===== config.mk =====
export PLATFORM = asap7
export DESIGN_NAME = spi_pwm_regbank
export DESIGN_NICKNAME = d
export VERILOG_FILES = /design/src/rtl/spi_pwm_pkg.sv /design/src/rtl/spi_wr_sync.sv /design/src/rtl/spi_pwm_regbank.sv
export SDC_FILE = /design/constraint.sdc
export NUM_CORES = 1
export LEC_CHECK = 0
export ABC_CLOCK_PERIOD_IN_PS = 700
export BUFFER_PORTS_ARGS = -buffer_cell BUFx2_ASAP7_75t_R
export CORE_ASPECT_RATIO = 1.25
export CORE_MARGIN = 1
export CORE_UTILIZATION = 38
export CORNER = WC
export DETAILED_ROUTE_END_ITERATION = 16
export PLACE_DENSITY = 0.53
export SLEW_MARGIN = 0
export SYNTH_ARGS = -nofsm -noshare
export SYNTH_HDL_FRONTEND = slang
export SYNTH_SLANG_ARGS = --single-unit
export TNS_END_PERCENT = 30

===== constraint.sdc =====
# times in ps, capacitances in fF
create_clock -name clk -period 700 [get_ports clk]
set_clock_uncertainty 10 [all_clocks]
set_input_delay 140 -clock clk [delete_from_list [all_inputs] [get_ports clk]]
set_output_delay 140 -clock clk [all_outputs]
set_load 1 [all_outputs]

===== src/rtl/spi_pwm_pkg.sv =====
// Shared constants and helpers for the SPI-fed PWM register bank.
package spi_pwm_pkg;

   localparam int DATA_W = 8;

   typedef logic [DATA_W-1:0] byte_t;

   localparam byte_t ADDR_CTRL  = 8'h00;
   localparam byte_t ADDR_PRESC = 8'h01;
   localparam byte_t ADDR_DUTY0 = 8'h02;
   localparam byte_t ADDR_ID    = 8'h0F;

   localparam int    CTRL_CLR_BIT = 7;
   localparam byte_t CNT_MAX      = 8'hFF;

   // Address of the DUTY register that belongs to channel ch.
   function automatic byte_t duty_addr(input int ch);
      return ADDR_DUTY0 + DATA_W'(ch);
   endfunction

endpackage


===== src/rtl/spi_wr_sync.sv =====
// Brings the SCLK-domain write strobe into clk and turns each rising edge into a 1-cycle pulse.
module spi_wr_sync (
   input  logic clk,
   input  logic rst,
   input  logic async_in,
   output logic pulse
);

   logic r_meta;
   logic r_sync;
   logic r_prev;

   // NOTE: flops use non-blocking assignments so each stage samples its pre-edge neighbour.
   always_ff @(posedge clk or posedge rst) begin
      if (rst) begin
         r_meta <= 1'b0;
         r_sync <= 1'b0;
         r_prev <= 1'b0;
      end else begin
         r_meta <= async_in;
         r_sync <= r_meta;
         r_prev <= r_sync;
      end
   end

   assign pulse = r_sync & ~r_prev;

endmodule


===== src/rtl/spi_pwm_regbank.sv =====
// Register bank written from the SPI slave plus NUM_CH shadowed PWM outputs.
module spi_pwm_regbank
   import spi_pwm_pkg::*;
#(
   parameter int    NUM_CH   = 4,
   parameter byte_t ID_VALUE = 8'hA5
) (
   input  logic              clk,
   input  logic              rst,
   input  logic              spi_wr_en,
   input  logic [7:0]        spi_addr,
   input  logic [7:0]        spi_data_wr,
   output logic [7:0]        spi_data_rd,
   output logic [NUM_CH-1:0] pwm_out
);

   logic              w_wr_pulse;
   logic              w_clr;
   logic              w_tick;
   logic              w_wrap;
   logic              w_pcnt_restart;
   byte_t             w_rd_mux;
   logic [NUM_CH-1:0] w_pwm_next;

   byte_t             r_ctrl;
   byte_t             r_presc;
   byte_t             r_duty     [NUM_CH];
   byte_t             r_duty_act [NUM_CH];
   byte_t             r_pcnt;
   byte_t             r_cnt;
   byte_t             r_rd;
   logic [NUM_CH-1:0] r_pwm;

   spi_wr_sync u_wr_sync (
      .clk      (clk),
      .rst      (rst),
      .async_in (spi_wr_en),
      .pulse    (w_wr_pulse)
   );

   // Address and data are quasi-static while the strobe is high, so they are sampled directly.
   always_ff @(posedge clk or posedge rst) begin
      if (rst) begin
         r_ctrl  <= '0;
         r_presc <= '0;
         // NOTE: the DUTY array is small and its reset value is observable, so it is reset like any register.
         for (int ch = 0; ch < NUM_CH; ch++) begin
            r_duty[ch] <= '0;
         end
      end else if (w_wr_pulse) begin
         if (spi_addr == ADDR_CTRL) begin
            r_ctrl <= spi_data_wr;
         end
         if (spi_addr == ADDR_PRESC) begin
            r_presc <= spi_data_wr;
         end
         for (int ch = 0; ch < NUM_CH; ch++) begin
            if (spi_addr == duty_addr(ch)) begin
               r_duty[ch] <= spi_data_wr;
            end
         end
      end
   end

   always_comb begin
      // NOTE: the default comes first so every path assigns w_rd_mux and no latch is inferred.
      w_rd_mux = '0;
      if (spi_addr == ADDR_CTRL) begin
         w_rd_mux = r_ctrl;
      end
      if (spi_addr == ADDR_PRESC) begin
         w_rd_mux = r_presc;
      end
      if (spi_addr == ADDR_ID) begin
         w_rd_mux = ID_VALUE;
      end
      for (int ch = 0; ch < NUM_CH; ch++) begin
         if (spi_addr == duty_addr(ch)) begin
            w_rd_mux = r_duty[ch];
         end
      end
   end

   always_ff @(posedge clk or posedge rst) begin
      if (rst) begin
         r_rd <= '0;
      end else begin
         r_rd <= w_rd_mux;
      end
   end

   assign w_clr  = r_ctrl[CTRL_CLR_BIT];
   assign w_tick = !w_clr && (r_pcnt == r_presc);
   assign w_wrap = w_tick && (r_cnt == CNT_MAX);
   // A PRESC lowered below the running count restarts the prescaler instead of running out to 255.
   assign w_pcnt_restart = w_clr || (r_pcnt >= r_presc);

   always_ff @(posedge clk or posedge rst) begin
      if (rst) begin
         r_pcnt <= '0;
      end else if (w_pcnt_restart) begin
         r_pcnt <= '0;
      end else begin
         r_pcnt <= r_pcnt + 8'd1;
      end
   end

   always_ff @(posedge clk or posedge rst) begin
      if (rst) begin
         r_cnt <= '0;
      end else if (w_clr) begin
         r_cnt <= '0;
      end else if (w_tick) begin
         r_cnt <= r_cnt + 8'd1;
      end
   end

   // Active duty only changes at a period boundary or while cleared, so no runt pulses.
   always_ff @(posedge clk or posedge rst) begin
      if (rst) begin
         for (int ch = 0; ch < NUM_CH; ch++) begin
            r_duty_act[ch] <= '0;
         end
      end else if (w_clr || w_wrap) begin
         for (int ch = 0; ch < NUM_CH; ch++) begin
            r_duty_act[ch] <= r_duty[ch];
         end
      end
   end

   always_comb begin
      w_pwm_next = '0;
      for (int ch = 0; ch < NUM_CH; ch++) begin
         w_pwm_next[ch] = r_ctrl[ch] && !w_clr && (r_cnt < r_duty_act[ch]);
      end
   end

   always_ff @(posedge clk or posedge rst) begin
      if (rst) begin
         r_pwm <= '0;
      end else begin
         r_pwm <= w_pwm_next;
      end
   end

   assign spi_data_rd = r_rd;
   assign pwm_out     = r_pwm;

endmodule


===== asap7_excerpts/config.mk =====
# From asap7/config.mk (excerpt)
# A value set with ?= is a default, which the design's own settings replace.
export DONT_USE_CELLS          = *x1p*_ASAP7* *xp*_ASAP7*
export DONT_USE_CELLS          += SDF* ICG*
export IO_PLACER_H             ?= M4
export IO_PLACER_V             ?= M5
export PLACE_DENSITY ?= 0.60
export MIN_ROUTING_LAYER       ?= M2
export MIN_CLK_ROUTING_LAYER   ?= M4
export MAX_ROUTING_LAYER       ?= M7

===== asap7_excerpts/tech.lef =====
# From asap7/lef/asap7_tech_1x_201209.lef (excerpt)
LAYER M1
  TYPE ROUTING ;
  DIRECTION VERTICAL ;
  PITCH 0.036 ;
  WIDTH 0.018 ;
END M1
LAYER M2
  TYPE ROUTING ;
  DIRECTION HORIZONTAL ;
  WIDTH 0.018 ;
  PITCH 0.045 0.036 ;
END M2
LAYER M3
  TYPE ROUTING ;
  DIRECTION VERTICAL ;
  PITCH 0.036 ;
  WIDTH 0.018 ;
END M3
LAYER M4
  TYPE ROUTING ;
  DIRECTION HORIZONTAL ;
  PITCH 0.048 ;
  WIDTH 0.024 ;
END M4
LAYER M5
  TYPE ROUTING ;
  DIRECTION VERTICAL ;
  PITCH 0.048 ;
  WIDTH 0.024 ;
END M5
LAYER M6
  TYPE ROUTING ;
  DIRECTION HORIZONTAL ;
  PITCH 0.064 ;
  WIDTH 0.032 ;
END M6
LAYER M7
  TYPE ROUTING ;
  DIRECTION VERTICAL ;
  PITCH 0.064 ;
  WIDTH 0.032 ;
  TYPE ROUTING ;
  DIRECTION VERTICAL ;
END M7
# From asap7/lef/asap7sc7p5t_28_R_1x_220121a.lef (excerpt)
SITE asap7sc7p5t
  CLASS CORE ;
  SIZE 0.054 BY 0.270 ;
END asap7sc7p5t

===== asap7_excerpts/setRC.tcl =====
# From asap7/setRC.tcl (excerpt)
# kohm/um and fF/um, for estimates until the routed wires are extracted.
set_layer_rc -layer M2 -resistance 4.62311E-02 -capacitance 1.84542E-01
set_layer_rc -layer M3 -resistance 3.63251E-02 -capacitance 1.53955E-01
set_layer_rc -layer M4 -resistance 2.03083E-02 -capacitance 1.89434E-01
set_layer_rc -layer M5 -resistance 1.93005E-02 -capacitance 1.71593E-01
set_layer_rc -layer M6 -resistance 1.18619E-02 -capacitance 1.76146E-01
set_layer_rc -layer M7 -resistance 1.25311E-02 -capacitance 1.47030E-01
set_wire_rc -signal -resistance 3.23151E-02 -capacitance 1.73323E-01
set_wire_rc -clock -resistance 5.13971E-02 -capacitance 1.44549E-01

===== asap7_excerpts/cells.lib =====
/* An excerpt, not the whole library; the values are those that the flow read. It holds, for a
   selection of cell families, the type with the most total area after synthesis. It also covers
   part of the worst setup path after synthesis. Delay tables are given for some arcs of that path,
   cut to the rows and columns near its slews and loads. Of an arc's conditions, only those that set
   its delay on the path are kept. Further tables are examples, with their first few index points
   only. All files have the units and conditions of the first. Other cells, attributes and tables
   are omitted. */
/* asap7/lib/NLDM/asap7sc7p5t_INVBUF_RVT_SS_nldm_220122.lib.gz */
library (asap7sc7p5t_INVBUF_RVT_SS_nldm_211120) {
  delay_model : table_lookup;
  capacitive_load_unit (1,ff);
  leakage_power_unit : "1pW";
  time_unit : "1ps";
  voltage_unit : "1V";
  nom_temperature : 100;
  nom_voltage : 0.63;
  operating_conditions (PVT_0P63V_100C) {
    process : 1;
    temperature : 100;
    voltage : 0.63;
  }
  lu_table_template (delay_template_7x7_x1) {
    variable_1 : input_net_transition;
    variable_2 : total_output_net_capacitance;
  }
  cell (BUFx12f_ASAP7_75t_R) {
    area : 0.26244;
    pin (Y) {
      direction : output;
      function : "A";
      timing () {
        related_pin : "A";
        timing_sense : positive_unate;
        timing_type : combinational;
        cell_fall (delay_template_7x7_x1) {
          index_1 ("20, 40, 80");
          index_2 ("5.76, 11.52");
          values ( \
            "29.0593, 32.5401", \
            "35.9052, 39.4659", \
            "45.8674, 49.6192" \
          );
        }
      }
    }
    pin (A) {
      direction : input;
      capacitance : 2.17579;
    }
  }
  cell (BUFx6f_ASAP7_75t_R) {
    area : 0.1458;
    pin (Y) {
      direction : output;
      function : "A";
      timing () {
        related_pin : "A";
        timing_sense : positive_unate;
        timing_type : combinational;
        cell_fall (delay_template_7x7_x1) {
          index_1 ("20, 40, 80");
          index_2 ("2.88, 5.76, 11.52, 23.04");
          values ( \
            "28.8082, 32.1925, 37.8381, 47.8333", \
            "35.6888, 39.0962, 44.7122, 54.6717", \
            "45.8207, 49.4843, 55.4354, 65.6246" \
          );
        }
      }
    }
    pin (A) {
      direction : input;
      capacitance : 1.11924;
    }
  }
}
/* asap7/lib/NLDM/asap7sc7p5t_OA_RVT_SS_nldm_211120.lib.gz */
library (asap7sc7p5t_OA_RVT_SS_nldm_211120) {
  lu_table_template (delay_template_7x7_x1) {
    variable_1 : input_net_transition;
    variable_2 : total_output_net_capacitance;
  }
  cell (OA21x2_ASAP7_75t_R) {
    area : 0.10206;
    leakage_power () {
      value : 2495.68;
    }
    pin (Y) {
      direction : output;
      function : "(A1 * B) + (A2 * B)";
      timing () {
        related_pin : "B";
        timing_sense : positive_unate;
        timing_type : combinational;
        when : "(A1 * !A2)";
        cell_rise (delay_template_7x7_x1) {
          index_1 ("20, 40");
          index_2 ("1.44, 2.88");
          values ( \
            "35.238, 41.0318", \
            "40.1875, 45.9779" \
          );
        }
      }
    }
    pin (A1) {
      direction : input;
      capacitance : 0.513005;
    }
    pin (A2) {
      direction : input;
      capacitance : 0.542924;
    }
    pin (B) {
      direction : input;
      capacitance : 0.531608;
    }
  }
}
/* asap7/lib/NLDM/asap7sc7p5t_SEQ_RVT_SS_nldm_220123.lib */
library (asap7sc7p5t_SEQ_RVT_SS_nldm_220123) {
  power_lut_template (passive_power_template_7x1) {
    variable_1 : input_transition_time;
  }
  cell (DFFASRHQNx1_ASAP7_75t_R) {
    area : 0.37908;
    leakage_power () {
      value : 4004.39;
    }
    pin (QN) {
      direction : output;
      function : "IQN";
    }
    pin (CLK) {
      direction : input;
      capacitance : 0.433982;
      internal_power () {
        when : "(!D * !RESETN * !SETN * !QN)";
        rise_power (passive_power_template_7x1) {
          index_1 ("5, 10");
          values ( \
            "0.212268, 0.210696" \
          );
        }
      }
    }
    pin (D) {
      direction : input;
      capacitance : 0.527811;
    }
    pin (RESETN) {
      direction : input;
      capacitance : 0.704025;
    }
    pin (SETN) {
      direction : input;
      capacitance : 1.02641;
    }
    ff (IQN,IQNN) {
      clear : "!SETN";
      clocked_on : "CLK";
      next_state : "!D";
      preset : "!RESETN";
    }
  }
}
/* asap7/lib/NLDM/asap7sc7p5t_SIMPLE_RVT_SS_nldm_211120.lib.gz */
library (asap7sc7p5t_SIMPLE_RVT_SS_nldm_211120) {
  lu_table_template (delay_template_7x7_x1) {
    variable_1 : input_net_transition;
    variable_2 : total_output_net_capacitance;
  }
  power_lut_template (power_template_7x7_x1) {
    variable_1 : input_transition_time;
    variable_2 : total_output_net_capacitance;
  }
  cell (NAND2x1_ASAP7_75t_R) {
    area : 0.08748;
    leakage_power () {
      value : 1019.9;
    }
    pin (Y) {
      direction : output;
      function : "(!A) + (!B)";
      timing () {
        related_pin : "B";
        timing_sense : negative_unate;
        timing_type : combinational;
        cell_rise (delay_template_7x7_x1) {
          index_1 ("5, 10, 20, 40");
          index_2 ("0.72, 1.44, 2.88");
          values ( \
            "12.3744, 17.2705, 26.6898", \
            "13.9611, 18.9133, 28.3629", \
            "17.548, 22.3197, 31.8669", \
            "23.1055, 29.3877, 39.2225" \
          );
        }
      }
      internal_power () {
        related_pin : "B";
        rise_power (power_template_7x7_x1) {
          index_1 ("5, 10, 20");
          index_2 ("0.72, 1.44, 2.88");
          values ( \
            "0.154834, 0.159677, 0.1632", \
            "0.148475, 0.154539, 0.158739", \
            "0.143537, 0.146808, 0.152931" \
          );
        }
      }
    }
    pin (A) {
      direction : input;
      capacitance : 0.924899;
    }
    pin (B) {
      direction : input;
      capacitance : 0.924444;
    }
  }
  cell (OR3x1_ASAP7_75t_R) {
    area : 0.08748;
    pin (Y) {
      direction : output;
      function : "(A) + (B) + (C)";
      timing () {
        related_pin : "C";
        timing_sense : positive_unate;
        timing_type : combinational;
        cell_fall (delay_template_7x7_x1) {
          index_1 ("40, 80");
          index_2 ("1.44, 2.88, 5.76");
          values ( \
            "55.4759, 64.4735, 79.9924", \
            "61.5917, 70.8082, 86.4769" \
          );
        }
      }
    }
    pin (A) {
      direction : input;
      capacitance : 0.549179;
    }
    pin (B) {
      direction : input;
      capacitance : 0.510903;
    }
    pin (C) {
      direction : input;
      capacitance : 0.511424;
    }
  }
  cell (OR4x1_ASAP7_75t_R) {
    area : 0.10206;
    pin (Y) {
      direction : output;
      function : "(A) + (B) + (C) + (D)";
      timing () {
        related_pin : "D";
        timing_sense : positive_unate;
        timing_type : combinational;
        cell_fall (delay_template_7x7_x1) {
          index_1 ("10, 20");
          index_2 ("0.72, 1.44");
          values ( \
            "57.9101, 64.2198", \
            "59.705, 66.0229" \
          );
        }
      }
    }
    pin (A) {
      direction : input;
      capacitance : 0.553988;
    }
    pin (B) {
      direction : input;
      capacitance : 0.50988;
    }
    pin (C) {
      direction : input;
      capacitance : 0.505853;
    }
    pin (D) {
      direction : input;
      capacitance : 0.524946;
    }
  }
  cell (OR4x2_ASAP7_75t_R) {
    area : 0.11664;
    pin (Y) {
      direction : output;
      function : "(A) + (B) + (C) + (D)";
      timing () {
        related_pin : "D";
        timing_sense : positive_unate;
        timing_type : combinational;
        cell_fall (delay_template_7x7_x1) {
          index_1 ("5, 10, 20");
          index_2 ("1.44, 2.88, 5.76");
          values ( \
            "70.5259, 77.8506, 89.2676", \
            "71.624, 78.9648, 90.3774", \
            "73.4772, 80.8113, 92.2387" \
          );
        }
      }
    }
    pin (A) {
      direction : input;
      capacitance : 0.552405;
    }
    pin (B) {
      direction : input;
      capacitance : 0.507768;
    }
    pin (C) {
      direction : input;
      capacitance : 0.505396;
    }
    pin (D) {
      direction : input;
      capacitance : 0.523285;
    }
  }
}

**Yosys cells after proc, flatten, opt, wreduce, memory -nomap -nowiden**

Cells that the tools add are included.
W data, S select, Z words.

- Flip-flop bits (word level): 111
- Bits in latches: 0
- Bits in writable memories: 0
- ROM bits: 0
- Input bits: 19
- Memories: 0

- Add/sub/neg operators: 2
- $mul: 0
- Div/mod/pow operators: 0
- $lt $le $gt $ge: 5
- Equality and inequality tests: 8
- Shifts and indexed selects: 0
- Muxes and demuxes: 10
- Bitwise gates (word level): 2
- Reductions and logical operators: 21

Operators by type and width:

| kind | count |
|---|---|
| $mux W8 | 10 |
| $lt A8 B8 Y1 | 4 |
| $add A8 B1 Y8 const B | 2 |
| $eq A8 B2 Y1 const B | 2 |
| $eq A8 B3 Y1 const B | 2 |
| $reduce_and A2 Y1 | 6 |
| $logic_and A1 B1 Y1 | 10 |
| $eq A8 B1 Y1 const B | 1 |
| $eq A8 B4 Y1 const B | 1 |
| $eq A8 B8 Y1 | 1 |
| $eq A8 B8 Y1 const B | 1 |
| $ge A8 B8 Y1 | 1 |
| $logic_not A8 Y1 | 1 |
| $logic_or A1 B1 Y1 | 2 |
| $reduce_bool A2 Y1 | 1 |
| $and A1 B1 Y1 | 1 |
| $logic_not A1 Y1 | 1 |
| $not A1 Y1 | 1 |

**Depth between registers and ports, before layout**

- Depth in word-level cells: 8
- Depth in mapped cells: 9

**Cells and area by module**

From an unflattened synthesis, not the netlist that was laid out.

- Cells, all modules: 586
- Area total of the unflattened synthesis: 90.221 um^2

By module, submodules not included:

| module | times used | cells an instance | area each (um^2) |
|---|---|---|---|
| spi_pwm_regbank | 1 | 578 | 88.719 |
| spi_wr_sync | 1 | 8 | 1.502 |

**Worst setup path before layout**

OpenSTA, ideal clock, no wires.

- Path kind: input to register
- From: input port spi_addr[7]
- To: register r_presc[7]
- Setup time: 34.0 ps
- Arrival: 491.6 ps
- Setup slack: 164.3 ps
- Stages on the path: 8
- Path buffers: 3
- Cell sequence: OR4x2 > OR3x1 > BUFx6f > OR4x1 > BUFx6f > BUFx12f > NAND2x1 > OA21x2

- Longest elaborated chain between the ends: 2

RTL lines:

| element | line | source |
|---|---|---|
| from (decl) | spi_pwm_regbank.sv:11 | `input logic [7:0] spi_addr,` |
| $eq A8 B1 Y1 | spi_pwm_regbank.sv:54 | `if (spi_addr == ADDR_PRESC) begin` |
| $reduce_and A2 Y1 (no source line) | n/a |  |
| to (signal assigned) | spi_pwm_regbank.sv:55 | `r_presc <= spi_data_wr;` |
| to (decl) | spi_pwm_regbank.sv:26 | `byte_t r_presc;` |

No other way between the ends.
A chain may end at the register's enable or synchronous reset.

**Worst setup path after layout**

- From: register r_pcnt[0]
- To: register r_duty_act[10] (netlist name)

- Longest elaborated chain between the ends: 4

RTL lines:

| element | line | source |
|---|---|---|
| from (decl) | spi_pwm_regbank.sv:29 | `byte_t r_pcnt;` |
| from (signal assigned) | spi_pwm_regbank.sv:104 | `r_pcnt <= r_pcnt + 8'd1;` |
| $eq A8 B8 Y1 | spi_pwm_regbank.sv:93 | `assign w_tick = !w_clr && (r_pcnt == r_presc);` |
| $logic_and A1 B1 Y1 | spi_pwm_regbank.sv:93 |  |
| $logic_and A1 B1 Y1 | spi_pwm_regbank.sv:94 | `assign w_wrap = w_tick && (r_cnt == CNT_MAX);` |
| $logic_or A1 B1 Y1 | spi_pwm_regbank.sv:124 | `end else if (w_clr \|\| w_wrap) begin` |
| to (signal, indexed assignment) | spi_pwm_regbank.sv:126 | `r_duty_act[ch] <= r_duty[ch];` |
| to (decl) | spi_pwm_regbank.sv:28 | `byte_t r_duty_act [NUM_CH];` |

No other way between the ends.

**Cells and area after synthesis, for the excerpt's cell types**

Cells by type:

| library cell | count | area of all instances (um^2) |
|---|---|---|
| DFFASRHQNx1 | 111 | 42.078 |
| NAND2x1 | 71 | 6.211 |
| OA21x2 | 56 | 5.715 |
| OR3x1 | 21 | 1.837 |
| BUFx6f | 5 | 0.729 |
| OR4x1 | 6 | 0.612 |
| BUFx12f | 2 | 0.525 |
| OR4x2 | 2 | 0.233 |
| types not in the excerpt (34) | 289 | 28.912 |
| total | 563 | 86.853 |

**Worst setup path after synthesis, arc by arc**

OpenSTA, ideal clock, no wires.

- Path kind: input to register
- Arrival at the input port: 140.0 ps

Arc by arc:

| library cell | arc | transitions | input transition (ps) | output load (fF) | arc delay (ps) | arrival at the output (ps) |
|---|---|---|---|---|---|---|
| OR4x2 | D -> Y | fall -> fall | 0.0 | 4.33 | 82.5 | 222.5 |
| OR3x1 | C -> Y | fall -> fall | 43.6 | 1.64 | 57.3 | 279.8 |
| BUFx6f | A -> Y | fall -> fall | 28.2 | 5.66 | 34.9 | 314.7 |
| OR4x1 | D -> Y | fall -> fall | 17.1 | 1.12 | 62.7 | 377.3 |
| BUFx6f | A -> Y | fall -> fall | 27.1 | 7.72 | 36.5 | 413.9 |
| BUFx12f | A -> Y | fall -> fall | 20.4 | 6.19 | 29.5 | 443.4 |
| NAND2x1 | B -> Y | fall -> rise | 13.2 | 0.53 | 13.8 | 457.2 |
| OA21x2 | B -> Y | rise -> rise | 31.7 | 0.53 | 34.5 | 491.6 |

- Arrival: 491.6 ps
- Data required time: 656.0 ps
- Setup slack: 164.3 ps

==> flow_summary.json <==
{
  "layout-drive-gt1-share_pct": 31.9,
  "cts_root_buf": "BUFx4",
  "core_sq_um": 225,
  "drt_iter0_drc": 97,
  "cts_setup_buffers": 0,
  "wl_per_cell_um": 2.33,
  "maxSlewHeadroom_pct": 21.1,
  "clock-sinks": 111,
  "syn_to_final_growth_pct": 10.7,
  "synth-seq-cells": 111,
  "ys_types": 42,
  "grt_overflow": 0,
  "tightest_slew_ps": 253,
  "synthFlopType": "DFFASRHQNx1",
  "nets": 704,
  "dp_hpwl_um": 1460,
  "hold_viol": 0,
  "vias_per_cell": 6.88,
  "final_util_pct": 42.7,
  "power.leakage_nw": 1040,
  "postSynthCellCount": 563,
  "synth-seq-area-share_pct": 48.4,
  "port_buffers": 30,
  "setup_viol": 0,
  "initial_core_util_pct": 38.6,
  "clk_pin_slew_ps": 48,
  "finalMaxSlewViolations": 0,
  "hold_buffers": 0,
  "p_per_area_mw_per_mm2": 2360,
  "status": "complete, no violations",
  "grt_start_max_net_pins": 54,
  "synth_area_leaders": "DFFASRHQNx1 48%, NAND2x1 7.2%, OA21x2 6.6%",
  "vias": 5599,
  "rsz0062_at_grt": "no",
  "n_antenna_cell": 0,
  "grt_pass1_wl_um": 2900,
  "grt_pass1_vias": 5113,
  "vdd_drop_max_mv": 0.968,
  "grt_use_total_pct": 7.99,
  "syn_area_sq_um": 86.9,
  "criticalPathCategory": "flop to flop",
  "worstPathArrival_ps": 606,
  "first_pass_iters": 4,
  "hp-class": "primary input to flop",
  "cp_max_fo": 35,
  "clock_latency_ps": 101,
  "drtAntennaViolNets": 0,
  "n_fill_cell": 1110,
  "cts_inserted_buffers": 9,
  "fin_tns_setup_ps": 0,
  "cp-start-kind": "flop",
  "synth_top_area_share_pct": 48.4,
  "critical_path.endpoint_type": "flop",
  "cts_tree": "built",
  "ios": 31,
  "place_congestion": 0.539,
  "async_flop_share_pct": 100,
  "min_period_ps": 550,
  "h-tree-depth": 3,
  "yosysTopAreaCell": "DFFASRHQNx1",
  "cap_violations": 0,
  "cp.required_ps": 755,
  "ctsResizeCount": 0,
  "die_h_um": 18.9,
  "ys_top_cells_by_count": "111 x DFFASRHQNx1, 71 x NAND2x1, 56 x OA21x2",
  "die-area_sq_um": 293,
  "ctsLongestPathBuffers": 2,
  "fin_crit_sh_pct": 78.6,
  "wl_um": 1900,
  "synth_warnings": 1,
  "post-route-drc-count": 0,
  "max_freq_mhz": 1820,
  "yosys.cell_count.top_type": "DFFASRHQNx1",
  "placementRows": 62,
  "avgSynthCellArea_sq_um": 0.154,
  "die_x_um": 15.5
}
## kinds of logic after synthesis
group	synth area share, %
compound gates	21.5
xor+xnor	3.32
fa+ha+maj	1.21
buf+inv	6.73
flops	48.4
other cells	0.0504
simple gates	18.7
## worst paths after layout
kind | from | to | slack, ps | cells past startpoint
max | r_pcnt[0]$_DFF_PP0_ | r_duty_act[10]$_DFFE_PP0P_ | 150 | 5
min | spi_wr_en | u_wr_sync.r_meta$_DFF_PP0_ | 22 | 1
max reg2reg | r_pcnt[0]$_DFF_PP0_ | r_duty_act[10]$_DFFE_PP0P_ | 150 | 5
min reg2reg | u_wr_sync.r_meta$_DFF_PP0_ | u_wr_sync.r_sync$_DFF_PP0_ | 55 | 1
max in group asynchronous | rst | r_duty[23]$_DFFE_PP0P_ | 437 | 3
min in group asynchronous | rst | r_duty[11]$_DFFE_PP0P_ | 63 | 2
## flip-flops by register name, summed over array words and instances, names as in the netlist
| signal | cells |
|---|---|
| spi_data_rd | 8 |
| r_ctrl | 8 |
| r_cnt | 8 |
| r_duty | 32 |
| u_wr_sync.r_meta | 1 |
| pwm_out | 4 |
| u_wr_sync.r_sync | 1 |
| u_wr_sync.r_prev | 1 |
| r_duty_act | 32 |
| r_presc | 8 |
| r_pcnt | 8 |
## layout make-up
| type | count | area (sq um) | area share, % |
|---|---|---|---|
| Sequential cell | 111 | 42.1 | 43.8 |
| Multi-Input combinational cell | 364 | 38.9 | 40.4 |
| Tie cell | 111 | 4.86 | 5.05 |
| Tap cell | 124 | 3.62 | 3.76 |
| Timing Repair Buffer | 36 | 2.70 | 2.81 |
| Inverter | 52 | 2.32 | 2.41 |
| Clock buffer | 12 | 1.37 | 1.43 |
| Clock inverter | 4 | 0.335 | 0.349 |
## worst max-delay path: stages (launching register included)
cell	delay [ps]
DFFASRHQNx1	145
XOR2x2	58
OR4x1	97
OA31x2	109
AND2x2	64
AOI21x1	19
## layer usage
| metal | vias to the layer above | global-route usage, % | routed length, um |
|---|---|---|---|
| M1 | 2041 | - | - |
| M2 | 3309 | 16.5 | 698 |
| M3 | 220 | 18.4 | 1070 |
| M4 | 29 | 1.74 | 93 |
| M5 | 0 | 1.85 | 33 |
| M6 | 0 | 0 | 0 |
| M7 | - | 0 | 0 |
## power by group
part | internal, mW | switching [mW]
registers | 0.121 | 0.00396
logic | 0.00816 | 0.0143
clock network | 0.0300 | 0.0490
total | 0.159 | 0.0672
## cells in the final DEF, fill, tap and decap left out, types with 3 or more instances in the layout
master,Yosys,final
NAND2x1,71,71
OA21x2,56,56
NOR2x1,8,8
AO221x1,6,6
AND4x1,3,3
INVx1,52,51
XOR2x2,12,12
OR4x1,6,6
BUFx2,17,34
XNOR2x2,6,6
BUFx4,0,9
DFFASRHQNx1,111,111
AOI21x1,29,29
TIEHIx1,1,111
OA22x2,5,5
OA33x2,3,3
OR2x2,6,6
AND3x1,10,10
AO32x1,3,3
OA222x2,6,6
MAJx2,8,8
AO22x1,5,5
AO21x1,15,15
OR3x1,21,21
INVx4,0,4
OAI22x1,4,4
OAI21x1,10,10
AND2x2,50,50
OA211x2,6,6
## per-stage QoR
stage | total power, mW | hold slack, ps | instance area [sq um] | instances | setup slack, ps
after floorplan | 0.147 | 57.2 | 91.7 | 673 | 26.6
after global placement | 0.152 | 60.6 | 94.4 | 798 | 94.4
after detailed placement | 0.152 | 60.8 | 94.4 | 798 | 86.4
after CTS | 0.228 | 17.3 | 96.2 | 814 | 151
after global routing | 0.234 | 13.2 | 96.2 | 814 | 135
final | 0.227 | 21.6 | 96.2 | 814 | 150
No activity file was read; power rests on OpenSTA's default activity.
